--- config.mk ---
export PLATFORM = asap7
export DESIGN_NAME = hilo_unit
export DESIGN_NICKNAME = d
export VERILOG_FILES = /design/src/rtl/mips_cpu_pkg.sv /design/src/rtl/hilo_unit_div_core.sv /design/src/rtl/hilo_unit.sv
export SDC_FILE = /design/constraint.sdc
export NUM_CORES = 1
export LEC_CHECK = 0
export ABC_AREA = 0
export BUFFER_PORTS_ARGS = -buffer_cell BUFx2_ASAP7_75t_R
export CORE_MARGIN = 1
export CORE_UTILIZATION = 50
export CORNER = BC
export CTS_CLUSTER_DIAMETER = 15
export DETAILED_ROUTE_END_ITERATION = 7
export PLACE_DENSITY = 0.73
export RECOVER_POWER = 25
export SETUP_SLACK_MARGIN = 50.0
export SYNTH_ARGS = -nofsm -noshare
export SYNTH_HDL_FRONTEND = slang
export SYNTH_SLANG_ARGS = --single-unit
export TNS_END_PERCENT = 100
--- constraint.sdc ---
# times in ps, capacitances in fF
create_clock -name cpu_clk_50M -period 460 [get_ports cpu_clk_50M]
set_input_delay 23 -clock cpu_clk_50M [delete_from_list [all_inputs] [get_ports cpu_clk_50M]]
set_output_delay 23 -clock cpu_clk_50M [all_outputs]
set_load 2 [all_outputs]
--- src/rtl/mips_cpu_pkg.sv ---
// Shared CPU types: datapath word widths, the divider FSM encoding and the HI/LO write-back bundle.
// Latency: none (declarations only).
// Backpressure: none (declarations only).
package mips_cpu_pkg;

   localparam int WIDTH_REG = 32;
   localparam int DIV_ITER  = 32;
   localparam logic [31:0] DIV_BY_ZERO_Q = 32'hFFFF_FFFF;

   typedef logic [WIDTH_REG-1:0]   reg_t;
   typedef logic [2*WIDTH_REG-1:0] double_reg_t;

   typedef enum logic [1:0] {
      IDLE = 2'd0,
      CALC = 2'd1,
      DONE = 2'd2
   } div_state_enum;

   // One write-back beat towards HI/LO: paired product write or single-word MTHI/MTLO.
   typedef struct packed {
      logic        hilowe;
      logic        hiwe;
      logic        lowe;
      double_reg_t hilo;
      reg_t        wdata;
   } hilo_wr_t;

endpackage

--- src/rtl/hilo_unit_div_core.sv ---
// Iterative restoring divider (signed/unsigned) with start/flush/done handshake.
// Latency: 1 start cycle + DIV_ITER calc cycles + 1 done cycle; divide-by-zero skips calc.
// Backpressure: start is taken only in IDLE; flush aborts CALC/DONE and suppresses done_vld.
// Ports: clk/rst_n (sync, active-low); start/flush/sgn/dividend/divisor in;
//        start_acc, calc_act, busy, done_vld, quot, rem out (quot/rem valid with done_vld).
module div_core #(
   parameter int WIDTH_REG = mips_cpu_pkg::WIDTH_REG,
   parameter int DIV_ITER  = mips_cpu_pkg::DIV_ITER
) (
   input  logic                 clk,
   input  logic                 rst_n,
   input  logic                 start,
   input  logic                 flush,
   input  logic                 sgn,
   input  logic [WIDTH_REG-1:0] dividend,
   input  logic [WIDTH_REG-1:0] divisor,
   output logic                 start_acc,
   output logic                 calc_act,
   output logic                 busy,
   output logic                 done_vld,
   output logic [WIDTH_REG-1:0] quot,
   output logic [WIDTH_REG-1:0] rem
);
   import mips_cpu_pkg::*;

   localparam int CNT_W = $clog2(DIV_ITER);

   div_state_enum state_q, state_d;

   logic [CNT_W-1:0]     cnt_q;
   logic [WIDTH_REG-1:0] rem_q, quot_q, dvs_q;
   logic                 neg_quot_q, neg_rem_q;

   logic                 a_neg, b_neg, div_zero, last_iter;
   logic [WIDTH_REG-1:0] a_abs, b_abs;
   logic [WIDTH_REG:0]   trial, diff;

   assign a_neg     = sgn & dividend[WIDTH_REG-1];
   assign b_neg     = sgn & divisor[WIDTH_REG-1];
   assign a_abs     = a_neg ? (~dividend + 1'b1) : dividend;
   assign b_abs     = b_neg ? (~divisor + 1'b1) : divisor;
   assign div_zero  = (divisor == '0);
   assign last_iter = (cnt_q == CNT_W'(DIV_ITER - 1));

   // Trial remainder keeps the bit shifted out of rem: it can reach WIDTH_REG+1 bits.
   // A clear borrow bit in diff means trial >= divisor.
   assign trial = {rem_q, quot_q[WIDTH_REG-1]};
   assign diff  = trial - {1'b0, dvs_q};

   // State register
   always_ff @(posedge clk) begin
      if (!rst_n) state_q <= IDLE;
      else        state_q <= state_d;
   end

   // Next-state logic
   always_comb begin
      state_d = state_q;
      case (state_q)
         IDLE: begin
            if (start && !flush) state_d = div_zero ? DONE : CALC;
         end
         CALC: begin
            if (flush)          state_d = IDLE;
            else if (last_iter) state_d = DONE;
         end
         DONE:    state_d = IDLE;
         default: state_d = IDLE;
      endcase
   end

   // Output logic
   always_comb begin
      start_acc = (state_q == IDLE) && start && !flush;
      calc_act  = (state_q == CALC);
      busy      = (state_q != IDLE);
      done_vld  = (state_q == DONE) && !flush;
   end

   // Shift/subtract datapath and iteration counter
   always_ff @(posedge clk) begin
      if (!rst_n) begin
         cnt_q      <= '0;
         rem_q      <= '0;
         quot_q     <= '0;
         dvs_q      <= '0;
         neg_quot_q <= 1'b0;
         neg_rem_q  <= 1'b0;
      end else if (start_acc) begin
         cnt_q <= '0;
         dvs_q <= b_abs;
         if (div_zero) begin
            // Raw dividend as remainder, all-ones quotient, no sign fix-up.
            rem_q      <= dividend;
            quot_q     <= WIDTH_REG'(DIV_BY_ZERO_Q);
            neg_quot_q <= 1'b0;
            neg_rem_q  <= 1'b0;
         end else begin
            rem_q      <= '0;
            quot_q     <= a_abs;
            neg_quot_q <= a_neg ^ b_neg;
            neg_rem_q  <= a_neg;
         end
      end else if (state_q == CALC) begin
         cnt_q <= cnt_q + 1'b1;
         if (!diff[WIDTH_REG]) begin
            rem_q  <= diff[WIDTH_REG-1:0];
            quot_q <= {quot_q[WIDTH_REG-2:0], 1'b1};
         end else begin
            rem_q  <= trial[WIDTH_REG-1:0];
            quot_q <= {quot_q[WIDTH_REG-2:0], 1'b0};
         end
      end
   end

   // Sign fix-up; 0x80000000 / -1 wraps naturally to 0x80000000.
   assign quot = neg_quot_q ? (~quot_q + 1'b1) : quot_q;
   assign rem  = neg_rem_q  ? (~rem_q + 1'b1)  : rem_q;

endmodule

--- src/rtl/hilo_unit.sv ---
// Architectural HI/LO register pair with WB write-back and an attached iterative divider.
// Latency: WB writes visible the cycle after the strobe; divide result visible after DONE.
// Backpressure: stall_o held from divide start through CALC; dropped in DONE or on flush.
// Ports: cpu_clk_50M/cpu_rst_n (sync, active-low); wb_i_* write-back; div_* divide request;
//        stall_o, div_busy_o, hi_o, lo_o out.
module hilo_unit #(
   parameter int WIDTH_REG = mips_cpu_pkg::WIDTH_REG,
   parameter int DIV_ITER  = mips_cpu_pkg::DIV_ITER
) (
   input  logic                   cpu_clk_50M,
   input  logic                   cpu_rst_n,
   input  logic                   wb_i_hilowe,
   input  logic [2*WIDTH_REG-1:0] wb_i_hilo,
   input  logic                   wb_i_hiwe,
   input  logic                   wb_i_lowe,
   input  logic [WIDTH_REG-1:0]   wb_i_wdata,
   input  logic                   div_start,
   input  logic                   div_signed,
   input  logic [WIDTH_REG-1:0]   div_dividend,
   input  logic [WIDTH_REG-1:0]   div_divisor,
   input  logic                   div_flush,
   output logic                   stall_o,
   output logic                   div_busy_o,
   output logic [WIDTH_REG-1:0]   hi_o,
   output logic [WIDTH_REG-1:0]   lo_o
);
   import mips_cpu_pkg::*;

   hilo_wr_t wb_wr;

   logic                 start_acc, calc_act, done_vld;
   logic [WIDTH_REG-1:0] div_quot, div_rem;
   logic [WIDTH_REG-1:0] hi_q, lo_q;

   assign wb_wr = '{hilowe: wb_i_hilowe, hiwe: wb_i_hiwe, lowe: wb_i_lowe,
                    hilo: wb_i_hilo, wdata: wb_i_wdata};

   div_core #(
      .WIDTH_REG (WIDTH_REG),
      .DIV_ITER  (DIV_ITER)
   ) u_div_core (
      .clk       (cpu_clk_50M),
      .rst_n     (cpu_rst_n),
      .start     (div_start),
      .flush     (div_flush),
      .sgn       (div_signed),
      .dividend  (div_dividend),
      .divisor   (div_divisor),
      .start_acc (start_acc),
      .calc_act  (calc_act),
      .busy      (div_busy_o),
      .done_vld  (done_vld),
      .quot      (div_quot),
      .rem       (div_rem)
   );

   // Stall covers the accepting IDLE cycle and every CALC cycle; a flush releases it at once.
   assign stall_o = start_acc | (calc_act & ~div_flush);

   // Divider result is younger than anything in WB, so it overrides WB writes.
   // Within WB, the paired product write beats the single-word strobes.
   always_ff @(posedge cpu_clk_50M) begin
      if (!cpu_rst_n) begin
         hi_q <= '0;
         lo_q <= '0;
      end else if (done_vld) begin
         hi_q <= div_rem;
         lo_q <= div_quot;
      end else begin
         if (wb_wr.hilowe)    hi_q <= wb_wr.hilo[2*WIDTH_REG-1:WIDTH_REG];
         else if (wb_wr.hiwe) hi_q <= wb_wr.wdata;
         if (wb_wr.hilowe)    lo_q <= wb_wr.hilo[WIDTH_REG-1:0];
         else if (wb_wr.lowe) lo_q <= wb_wr.wdata;
      end
   end

   assign hi_o = hi_q;
   assign lo_o = lo_q;

endmodule
# == Yosys cells after proc, flatten, opt, wreduce, memory -nomap -nowiden ==
# Index checks and enable logic that the tools add are counted.
# classes
n_addsub,6
eq_ne,5
muxes,25
bitwise_logic,11
reduce_logical,13
# ops
operator,count
$mux 32,17
$add 32x1->32 const B,4
$not 32->32,4
$sub 33x32->33,1
$logic_not 32->1,1
$mux 2,4
$reduce_bool 3->1,2
$add 5x1->5 const B,1
$eq 5x5->1 const B,1
$logic_and 1x1->1,4
$pmux 2 s2,1
$reduce_bool 2->1,2
$and 1x1->1,3
$mux 1,3
$ne 3x2->1 const B,1
$eq 2x1->1 const B,1
$eq 2x2->1 const B,1
$logic_not 2->1,1
$ne 2x1->1 const B,1
$not 1->1,2
$reduce_and 2->1,1
$reduce_or 2->1,1
$logic_not 1->1,1
$or 1x1->1,1
$xor 1x1->1,1
# word_totals
reg_bits,169
input_bits,168
out_inout_bits,66
elab_cells,69

# == Depth between registers and ports, before layout ==
# Gate-level depths: netlist of run 1.
# logic_depth
depth_word,5
depth_mapped,13

# == Hierarchy ==
# A second synthesis of run 1 with hierarchy kept.
# hier_totals
hier_cells,1710
area_unflattened_um2,209.631
# by_module_without_submodules
mod,n_inst,cells_each,area_each_um2,seq_area_each_um2
div_core,1,1212,147.914,30.618
hilo_unit,1,498,61.717,18.662

# == Least setup slack after synthesis of run 1 ==
# OpenSTA, ideal clock, no wires.
# synth_path
kind,flip-flop to flip-flop
start,register u_div_core.dvs_q[0]
end,register u_div_core.rem_q[19]
setup_ps,15.4
arrival_ps,300.1
slack_ps,144.5
stages_incl_launch_ff,14
period_less_slack_ps,315.5
cell_sequence,DFFHQNx1 -> INVx1 -> AND2x2 -> FAx1 -> MAJx2 -> OA211x2 -> OA21x2 -> OA31x2 -> OR3x1 -> BUFx2 -> AND2x2 -> BUFx3 -> OA31x2 -> AND4x1
# synth_between
elab_chain_len,4
# synth_rtl
element,line_no,rtl
from (decl),hilo_unit_div_core.sv:31,"logic [WIDTH_REG-1:0] rem_q, quot_q, dvs_q;"
from (signal assigned),hilo_unit_div_core.sv:91,dvs_q <= b_abs;
$sub 33x32->33,hilo_unit_div_core.sv:48,"assign diff = trial - {1'b0, dvs_q};"
$mux 32,hilo_unit_div_core.sv:106,if (!diff[WIDTH_REG]) begin
$mux 32,hilo_unit_div_core.sv:104,end else if (state_q == CALC) begin
$mux 32,hilo_unit_div_core.sv:89,end else if (start_acc) begin
to (signal assigned),hilo_unit_div_core.sv:94,rem_q <= dividend;
to (signal assigned),hilo_unit_div_core.sv:107,rem_q <= diff[WIDTH_REG-1:0];
to (signal assigned),hilo_unit_div_core.sv:110,rem_q <= trial[WIDTH_REG-1:0];
to (decl),hilo_unit_div_core.sv:31,
# Every way passes these cells. The select of a mux whose other input is x is not followed.
# A chain may end at the register's enable or synchronous reset.

# == Final worst setup path of run 1 ==
# layout_path
start,register u_div_core.dvs_q[0]
end,register u_div_core.rem_q[20]
# Same word-level chain as after synthesis.

==> results of run 1 <==
[logic make-up after synthesis]
kind of cell | after synthesis
adders and majority gates | 10
and+or+nand+nor | 485
AOI/OAI and AO/OA | 618
xor gates and xnor gates | 179
DFF | 169
buffers and inverters | 267
[worst reg2reg max path, delay by kind of cell, from the launching register on]
| family | cells | stage delay [ps] |
|---|---|---|
| AO/OA/AOI/OAI | 4 | 109 |
| buffers and inverters | 2 | 50 |
| adder cells (fa/ha/maj) | 2 | 48 |
| flip-flops | 1 | 44 |
| AND/OR/NAND/NOR | 4 | 117 |
[cell type report]
cell class	count	area [sq um]	share of cell area (%)
sequential	169	49.3	20.9
clock buffer	22	5.35	2.27
timing repair buffer	325	24.0	10.2
clock inverter	10	2.45	1.04
tap	150	4.37	1.85
multi-input combinational	1292	144	61.1
inverter	146	6.39	2.70
[placed cells by master (no fill, tap or decap), types with 5 or more instances in the layout]
cell type / instances
BUFx2: 308
AO21x1: 178
DFFHQNx1: 169
INVx1: 146
OA211x2: 141
XNOR2x2: 131
AND2x2: 117
OA21x2: 110
AND3x1: 82
OR3x1: 77
NAND2x1: 68
AO221x1: 52
XOR2x2: 47
NOR2x1: 45
OAI21x1: 37
AND4x1: 31
OR2x2: 31
AO22x1: 25
AOI21x1: 24
BUFx10: 16
BUFx3: 16
AOI211x1: 13
AO32x1: 12
OR4x1: 9
MAJx2: 9
OA31x2: 9
OR5x1: 7
AND5x1: 7
AO31x2: 5
[what timing repair did]
action / in CTS / in global routing
hold buffers: 74 / 1
hold endpoints to repair: 68 / 1
setup buffers: 0 / 0
resized for setup: 0 / 0
[metrics by stage]
| step | util (%) | instance area (sq um) | setup slack, ps | cells |
|---|---|---|---|---|
| floorplan | - | 209 | 145 | 1728 |
| global placement | 53.9 | 223 | 90.0 | 2007 |
| detailed placement | 53.9 | 223 | 87.0 | 2007 |
| CTS | 57.1 | 236 | 90.8 | 2113 |
| global route | 57.1 | 236 | 75.5 | 2114 |
| finish | 57.1 | 236 | 81.7 | 2114 |
[registers in the layout, summed over array words and instances (netlist names)]
name and count:
u_div_core.state_q 2, u_div_core.neg_quot_q 1, u_div_core.dvs_q 32, hi_o 32, lo_o 32, u_div_core.quot_q 32
u_div_core.neg_rem_q 1, u_div_core.rem_q 32, u_div_core.cnt_q 5
[worst max-delay path by stage]
stage | startpoint | end | slack, ps
2_1_floorplan | u_div_core.dvs_q[0]$_SDFFE_PN0P_ | u_div_core.rem_q[19]$_SDFFE_PN0P_ | 145
3_3_place_gp | div_divisor[3] | u_div_core.rem_q[4]$_SDFFE_PN0P_ | 90
3_5_place_dp | div_divisor[3] | u_div_core.rem_q[12]$_SDFFE_PN0P_ | 87
4_1_cts | u_div_core.dvs_q[0]$_SDFFE_PN0P_ | u_div_core.rem_q[20]$_SDFFE_PN0P_ | 91
5_1_grt | u_div_core.dvs_q[0]$_SDFFE_PN0P_ | u_div_core.rem_q[20]$_SDFFE_PN0P_ | 76
6_report | u_div_core.dvs_q[0]$_SDFFE_PN0P_ | u_div_core.rem_q[20]$_SDFFE_PN0P_ | 82
[metal layers]
metal  up-vias  GRT usage (%)  part of all wire [%]
M7           -              0                     0
M6           0              0                     0
M5           0           3.34                   3.1
M4         169           4.55                    14
M3        1582           27.7                    47
M2        9718           33.0                    36
M1        6628              -                     -
[report_power, final]
group / switching (mW) / internal [mW]
logic: 0.680 / 0.765
registers: 0.0900 / 0.639
clock network: 0.262 / 0.357
total: 1.03 / 1.76
==> summary.txt, run 1 <==
Outcome
  • Status: completed

Clock tree
  • TritonCTS clock tree: built
  • Worst-Skew Late Latency: 67 ps
  • H-tree Lvls: 4
  • Clock Path Buffers: 2
  • Clock slew seen by the registers of the worst setup and hold paths: 16 ps
  • Root buffer cell: BUFx4
  • CTS Buf Count: 17
  • # clock sinks: 169

Synth
  • Top-count cell post-synth: AO21x1
  • Yosys warns: 1
  • Post-synth top area share: 23.6%
  • Simple-Gate Fraction of Synth Area: 21.2%
  • Synthesis-stage register bit count: 169
  • Commonest cells post-synth: AO21x1, DFFHQNx1, INVx1, OA211x2, XNOR2x2
  • Syn_nets: 1897
  • Synth Cell Area: 209 sq um
  • XOR/XNOR Fraction of Synth Area: 13.7%
  • Cell taking the most area after synthesis: DFFHQNx1
  • Post-synthesis area per instance: 0.121 sq um
  • Area share of fa/ha/maj cells after synthesis: 0.663%
  • Count of cell types in the netlist: 42
  • Sequential cell area fraction in the yosys report: 23.6%
  • Post-synthesis async set-or-reset flop share: 0%
  • Complex-gate fraction of the synthesized area: 33.5%
  • Syn Inst Count: 1728
  • Largest family of logic cells by synthesized area: compound AO/OA/AOI/OAI gates
  • Top_reg_cell synth: DFFHQNx1
  • Top post-synthesis cells by area: DFFHQNx1, XNOR2x2, OA211x2, AO21x1, OA21x2

Floorplan
  • Die area: 504 sq um
  • Die Width: 22.4 um
  • Core ar.: 413 sq um
  • Io pins: 234
  • Rows: 75
  • Initial Util: 50.5%
  • Die height: 22.4 um

Final layout
  • Diodes inserted: 0
  • Fill count: 2204
  • Area growth from synthesis to layout: 13.1%
  • Ratio of cells with drive above 1 in the final layout: 49.1%
  • Final nets: 2120

Power and ir drop
  • Leakage: 155 nW
  • Maximum ir drop on the vdd rail: 4710 uV
  • PD cells: 11800 nW/um^2
  • Overall Power: 2.79 mW

Flow run
  • Max-Cap Viols: 0

Setup path
  • Worst path arrival time: 435 ps
  • Startpoint types: flop
  • R2R cell count: 12
  • R2r endpoint: u_div_core.rem_q[20]$_SDFFE_PN0P_
  • Delay-heaviest family, CP: simple AND/OR/NAND/NOR gates
  • Kind of critical path: reg2reg
  • Max incr delay on CP: 44 ps
  • Worst Path Buf+Inv: 2
  • Setup crit end kind: flop
  • Reg2Reg Setup Slack: 82 ps
  • Slowest-stage cell, CP: DFFHQNx1
  • RR Startpoint: u_div_core.dvs_q[0]$_SDFFE_PN0P_
  • CP Cell Sequence: INVx1, AND2x2, FAx1, MAJx2, OA211x2, OA21x2, OA31x2, OAI21x1, NAND2x1, BUFx3, AND5x1, OR3x1
  • WP depth: 12
  • Crit path required time: 517 ps
  • Crit Path Max Fanout: 23

Timing
  • Worst Skew: 4.83 ps
  • Minimum clock period: 378 ps
  • Slew Limit Fails: 0
  • Slew @ Worst Pin: 191 ps
  • Fin Hold WS: 3.25 ps
  • Aggregate negative setup slack: 0 ps
  • Slew HR: 40.2%
  • RSZ-0062 raised after global routing: false
  • Final hold violations: 0
  • Maximum clock rate: 2.64 GHz
  • Period Utilization, post-route: 82.2%
  • Final setup viols: 0

Drt
  • Routed M3 length: 2.84 mm
  • WL M2: 2.17 mm
  • Final WL: 6.06 mm
  • M4 WL: 869 um
  • DR WL/cell: 2.87 um
  • Number of vias per cell: 8.56
  • Final ANT Viol Nets: 0
  • # DRC: 0
  • Via count: 18100
  • First-pass iteration count of the detailed router: 6
  • Iter 0 DRT Violations: 632

GRT
  • Largest net degree at the start of global routing: 82
  • First-pass GRT wire length: 8.92 mm
  • Vias in the first global route: 15400
  • Grt ovf: 0
  • Gr usage total: 14.1%

Placement
  • RD Place Congestion: 0.627
  • DP HPWL: 4.67 mm
  • Buffers on Ports: 233

Min path
  • Hold Crit Class: in2reg
  • Hold path startpoint: wb_i_wdata[8]
  • Hold Crit Endpoint: hi_o[8]$_SDFFE_PN0P_
  • Worst hold stages: 5
Note: power is estimated with default switching activity, not from simulation.
==> run 2: changes to the inputs <==
ABC_AREA = 1   (was 0)
PLACE_DENSITY = 0.72   (was 0.73)
clock period = 397 ps   (was 460 ps; I/O delays follow)
==> summary.txt, run 2 <==
Placement
  • Buffers on Ports: 233 (unchanged)
  • DP HPWL: 5.34 mm (was 4.67 mm)
  • RD Place Congestion: 0.623 (was 0.627)
  • Inst Count DP: 2429 (was 2007)

Timing
  • Slew @ Worst Pin: 231 ps (was 191 ps)
  • Final hold violations: 0 (unchanged)
  • Period Utilization, post-route: 83.4% (was 82.2%)
  • Final setup viols: 0 (unchanged)
  • Maximum clock rate: 3.02 GHz (was 2.64 GHz)
  • Fin Hold WS: 3.24 ps (was 3.25 ps)
  • Worst Skew: 5.90 ps (was 4.83 ps)
  • Aggregate negative setup slack: 0 ps (unchanged)
  • Slew Limit Fails: 0 (unchanged)
  • RSZ-0062 raised after global routing: false (unchanged)
  • Slew HR: 27.8% (was 40.2%)
  • Minimum clock period: 331 ps (was 378 ps)

Drt
  • Via count: 19500 (was 18100)
  • Final WL: 6.74 mm (was 6.06 mm)
  • Number of vias per cell: 7.54 (was 8.56)
  • Iter 0 DRT Violations: 348 (was 632)
  • DR WL/cell: 2.61 um (was 2.87 um)
  • # DRC: 0 (unchanged)
  • First-pass iteration count of the detailed router: 4 (was 6)
  • Final ANT Viol Nets: 0 (unchanged)

Setup path
  • Crit Path Max Fanout: 18 (was 23)
  • Worst Path Buf+Inv: 3 (was 2)
  • Crit path required time: 446 ps (was 517 ps)
  • CP Cell Sequence: XOR2x2, NOR2x2, INVx2, NOR2x1, INVx1, OAI21x1, NAND2x1, AOI21x1, OAI21x1, NAND2x2, BUFx3, AOI21x1, NAND2x1, AOI21x1 (was INVx1, AND2x2, FAx1, MAJx2, OA211x2, OA21x2, OA31x2, OAI21x1, NAND2x1, BUFx3, AND5x1, OR3x1)
  • Kind of critical path: reg2reg (unchanged)
  • Max incr delay on CP: 61 ps (was 44 ps)
  • Worst path arrival time: 380 ps (was 435 ps)
  • Slowest-stage cell, CP: DFFHQNx1 (unchanged)
  • Most frequent CP cell: AOI21x1
  • Setup crit end kind: flop (unchanged)
  • Delay-heaviest family, CP: simple AND/OR/NAND/NOR gates (unchanged)
  • Startpoint types: flop (unchanged)

GRT
  • Largest net degree at the start of global routing: 92 (was 82)
  • Grt ovf: 0 (unchanged)
  • First-pass GRT wire length: 10.0 mm (was 8.92 mm)
  • Vias in the first global route: 17500 (was 15400)
  • Gr usage total: 14.2% (was 14.1%)

Synth
  • Top post-synthesis cells by area: DFFHQNx1, AOI21x1, AO21x1, NAND2x1, XOR2x2 (was DFFHQNx1, XNOR2x2, OA211x2, AO21x1, OA21x2)
  • Sequential cell area fraction in the yosys report: 20.6% (was 23.6%)
  • Post-synthesis area per instance: 0.112 sq um (was 0.121 sq um)
  • Top_reg_cell synth: DFFHQNx1 (unchanged)
  • Cell taking the most area after synthesis: DFFHQNx1 (unchanged)
  • Synth Cell Area: 239 sq um (was 209 sq um)
  • Top-count cell post-synth: INVx1 (was AO21x1)
  • Syn Inst Count: 2136 (was 1728)
  • Commonest cells post-synth: INVx1, AO21x1, AOI21x1, NAND2x1, DFFHQNx1 (was AO21x1, DFFHQNx1, INVx1, OA211x2, XNOR2x2)
  • Post-synth top area share: 20.6% (was 23.6%)
  • Synthesis-stage register bit count: 169 (unchanged)
  • Count of cell types in the netlist: 44 (was 42)
  • Yosys warns: 1 (unchanged)
  • Post-synthesis async set-or-reset flop share: 0% (unchanged)
  • Syn_nets: 2305 (was 1897)

Floorplan
  • Die height: 23.9 um (was 22.4 um)
  • Die Width: 23.9 um (was 22.4 um)
  • Io pins: 234 (unchanged)
  • Die area: 569 sq um (was 504 sq um)
  • Rows: 80 (was 75)
  • Initial Util: 50.7% (was 50.5%)
  • Core ar.: 471 sq um (was 413 sq um)

Clock tree
  • Clock Path Buffers: 2 (unchanged)
  • TritonCTS clock tree: built (unchanged)
  • H-tree Lvls: 4 (unchanged)
  • Post-cts gate resize count: 0 (unchanged)
  • # clock sinks: 169 (unchanged)
  • # Post-CTS Setup Buffers: 0 (unchanged)
  • Post-cts hold buffer count: 122 (was 74)
  • Worst-Skew Late Latency: 62 ps (was 67 ps)
  • CTS Buf Count: 17 (unchanged)
  • Clock slew seen by the registers of the worst setup and hold paths: 13 ps (was 16 ps)
  • Root buffer cell: BUFx8 (was BUFx4)

Final layout
  • Area growth from synthesis to layout: 13.4% (was 13.1%)
  • Diodes inserted: 0 (unchanged)
  • Fill count: 2518 (was 2204)
  • Layout Cells excl Fill: 2584 (was 2114)
  • Most frequent cells in the layout: BUFx2, INVx1, AO21x1, AOI21x1, NAND2x1 (was BUFx2, AO21x1, DFFHQNx1, INVx1, OA211x2)
  • Final nets: 2580 (was 2120)
  • Ratio of cells with drive above 1 in the final layout: 34.8% (was 49.1%)
  • Most common cell after layout, fill and taps aside: BUFx2 (unchanged)
  • Core Util, Final: 57.4% (was 57.1%)

Min path
  • Hold Crit Class: in2reg (unchanged)

Power and ir drop
  • Internal: 1.96 mW (was 1.76 mW)
  • Maximum ir drop on the vdd rail: 5690 uV (was 4710 uV)
  • Clk pwr share: 25.6% (was 22.2%)
  • Sw Share: 41.5% (was 36.9%)
  • Leakage: 172 nW (was 155 nW)
  • Comb pwr share: 50.0% (was 51.7%)
  • PD cells: 12400 nW/um^2 (was 11800 nW/um^2)
  • P_sw: 1.39 mW (was 1.03 mW)
  • Flop pwr share: 24.3% (was 26.1%)

Flow run
  • Max-Cap Viols: 0 (unchanged)

Outcome
  • Status: completed (unchanged)
## run 2: cell types whose count changed after synthesis, sizes merged, moves of 80 or more
cell / change
AOI21: +210
INV: +149
NAND2: +142
NOR2: +122
OA211: -138
OAI21: +80
XNOR2: -93
## run 2: cell type report
cell class                      count  area, sq um  area share [%]
Clock inverter                     10         1.66           0.614
Clock buffer                       22         7.09            2.62
Timing Repair Buffer              383         28.8            10.6
Inverter                          295         13.0            4.82
Tap cell                          160         4.67            1.72
Sequential cell                   169         49.3            18.2
Multi-Input combinational cell   1545          166            61.4
## run 2: worst min-delay path, delay by kind of cell
family / cells / cell delay [ps]
AO/OA/AOI/OAI: 3 / 32
buffers and inverters: 1 / 11
AND/OR/NAND/NOR: 1 / 13
## run 2: through the flow
step | power [mW] | worst slack, ps | cell area, sq um
finish | 3.35 | 66.0 | 271
global route | 3.44 | 55.1 | 271
CTS | 3.34 | 68.7 | 271
detailed placement | 2.46 | 71.6 | 253
global placement | 2.45 | 76.3 | 253
floorplan | 2.27 | 125 | 239
## run 2: cell families after synthesis
kind of cell             after synthesis  synth area share (%)
AND/OR/NAND/NOR                      651                  26.1
XOR/XNOR                             130                  8.77
AO/OA/AOI/OAI                        758                  34.3
adder cells (fa/ha/maj)                6                 0.360
flip-flops                           169                  20.6
buffers and inverters                422                  9.81
## run 2: metal layers
| metal | share of wire (%) | wire length [um] | global-route usage, % |
|---|---|---|---|
| M2 | 36 | 2420 | 33.3 |
| M3 | 48 | 3210 | 28.6 |
| M4 | 15 | 987 | 4.71 |
| M5 | 1.9 | 126 | 2.32 |
| M6 | 0.044 | 3 | 0 |
| M7 | 0 | 0 | 0 |
## run 2: final timing paths
check / slack, ps / start / end / depth (start not counted)
max reg2reg: 66 / u_div_core.rem_q[6]$_SDFFE_PN0P_ / u_div_core.rem_q[26]$_SDFFE_PN0P_ / 14
min: 3 / wb_i_hilo[46] / hi_o[14]$_SDFFE_PN0P_ / 5
max: 66 / u_div_core.rem_q[6]$_SDFFE_PN0P_ / u_div_core.rem_q[26]$_SDFFE_PN0P_ / 14
min reg2reg: 41 / hi_o[14]$_SDFFE_PN0P_ / hi_o[14]$_SDFFE_PN0P_ / 1
## run 2: power groups by stage
stage	registers (mW)	logic (mW)	clock network (mW)
2_1_floorplan	0.788	1.48	0
3_3_place_gp	0.832	1.62	0
3_5_place_dp	0.834	1.63	0
4_1_cts	0.816	1.66	0.864
5_1_grt	0.820	1.73	0.886
6_report	0.817	1.68	0.859
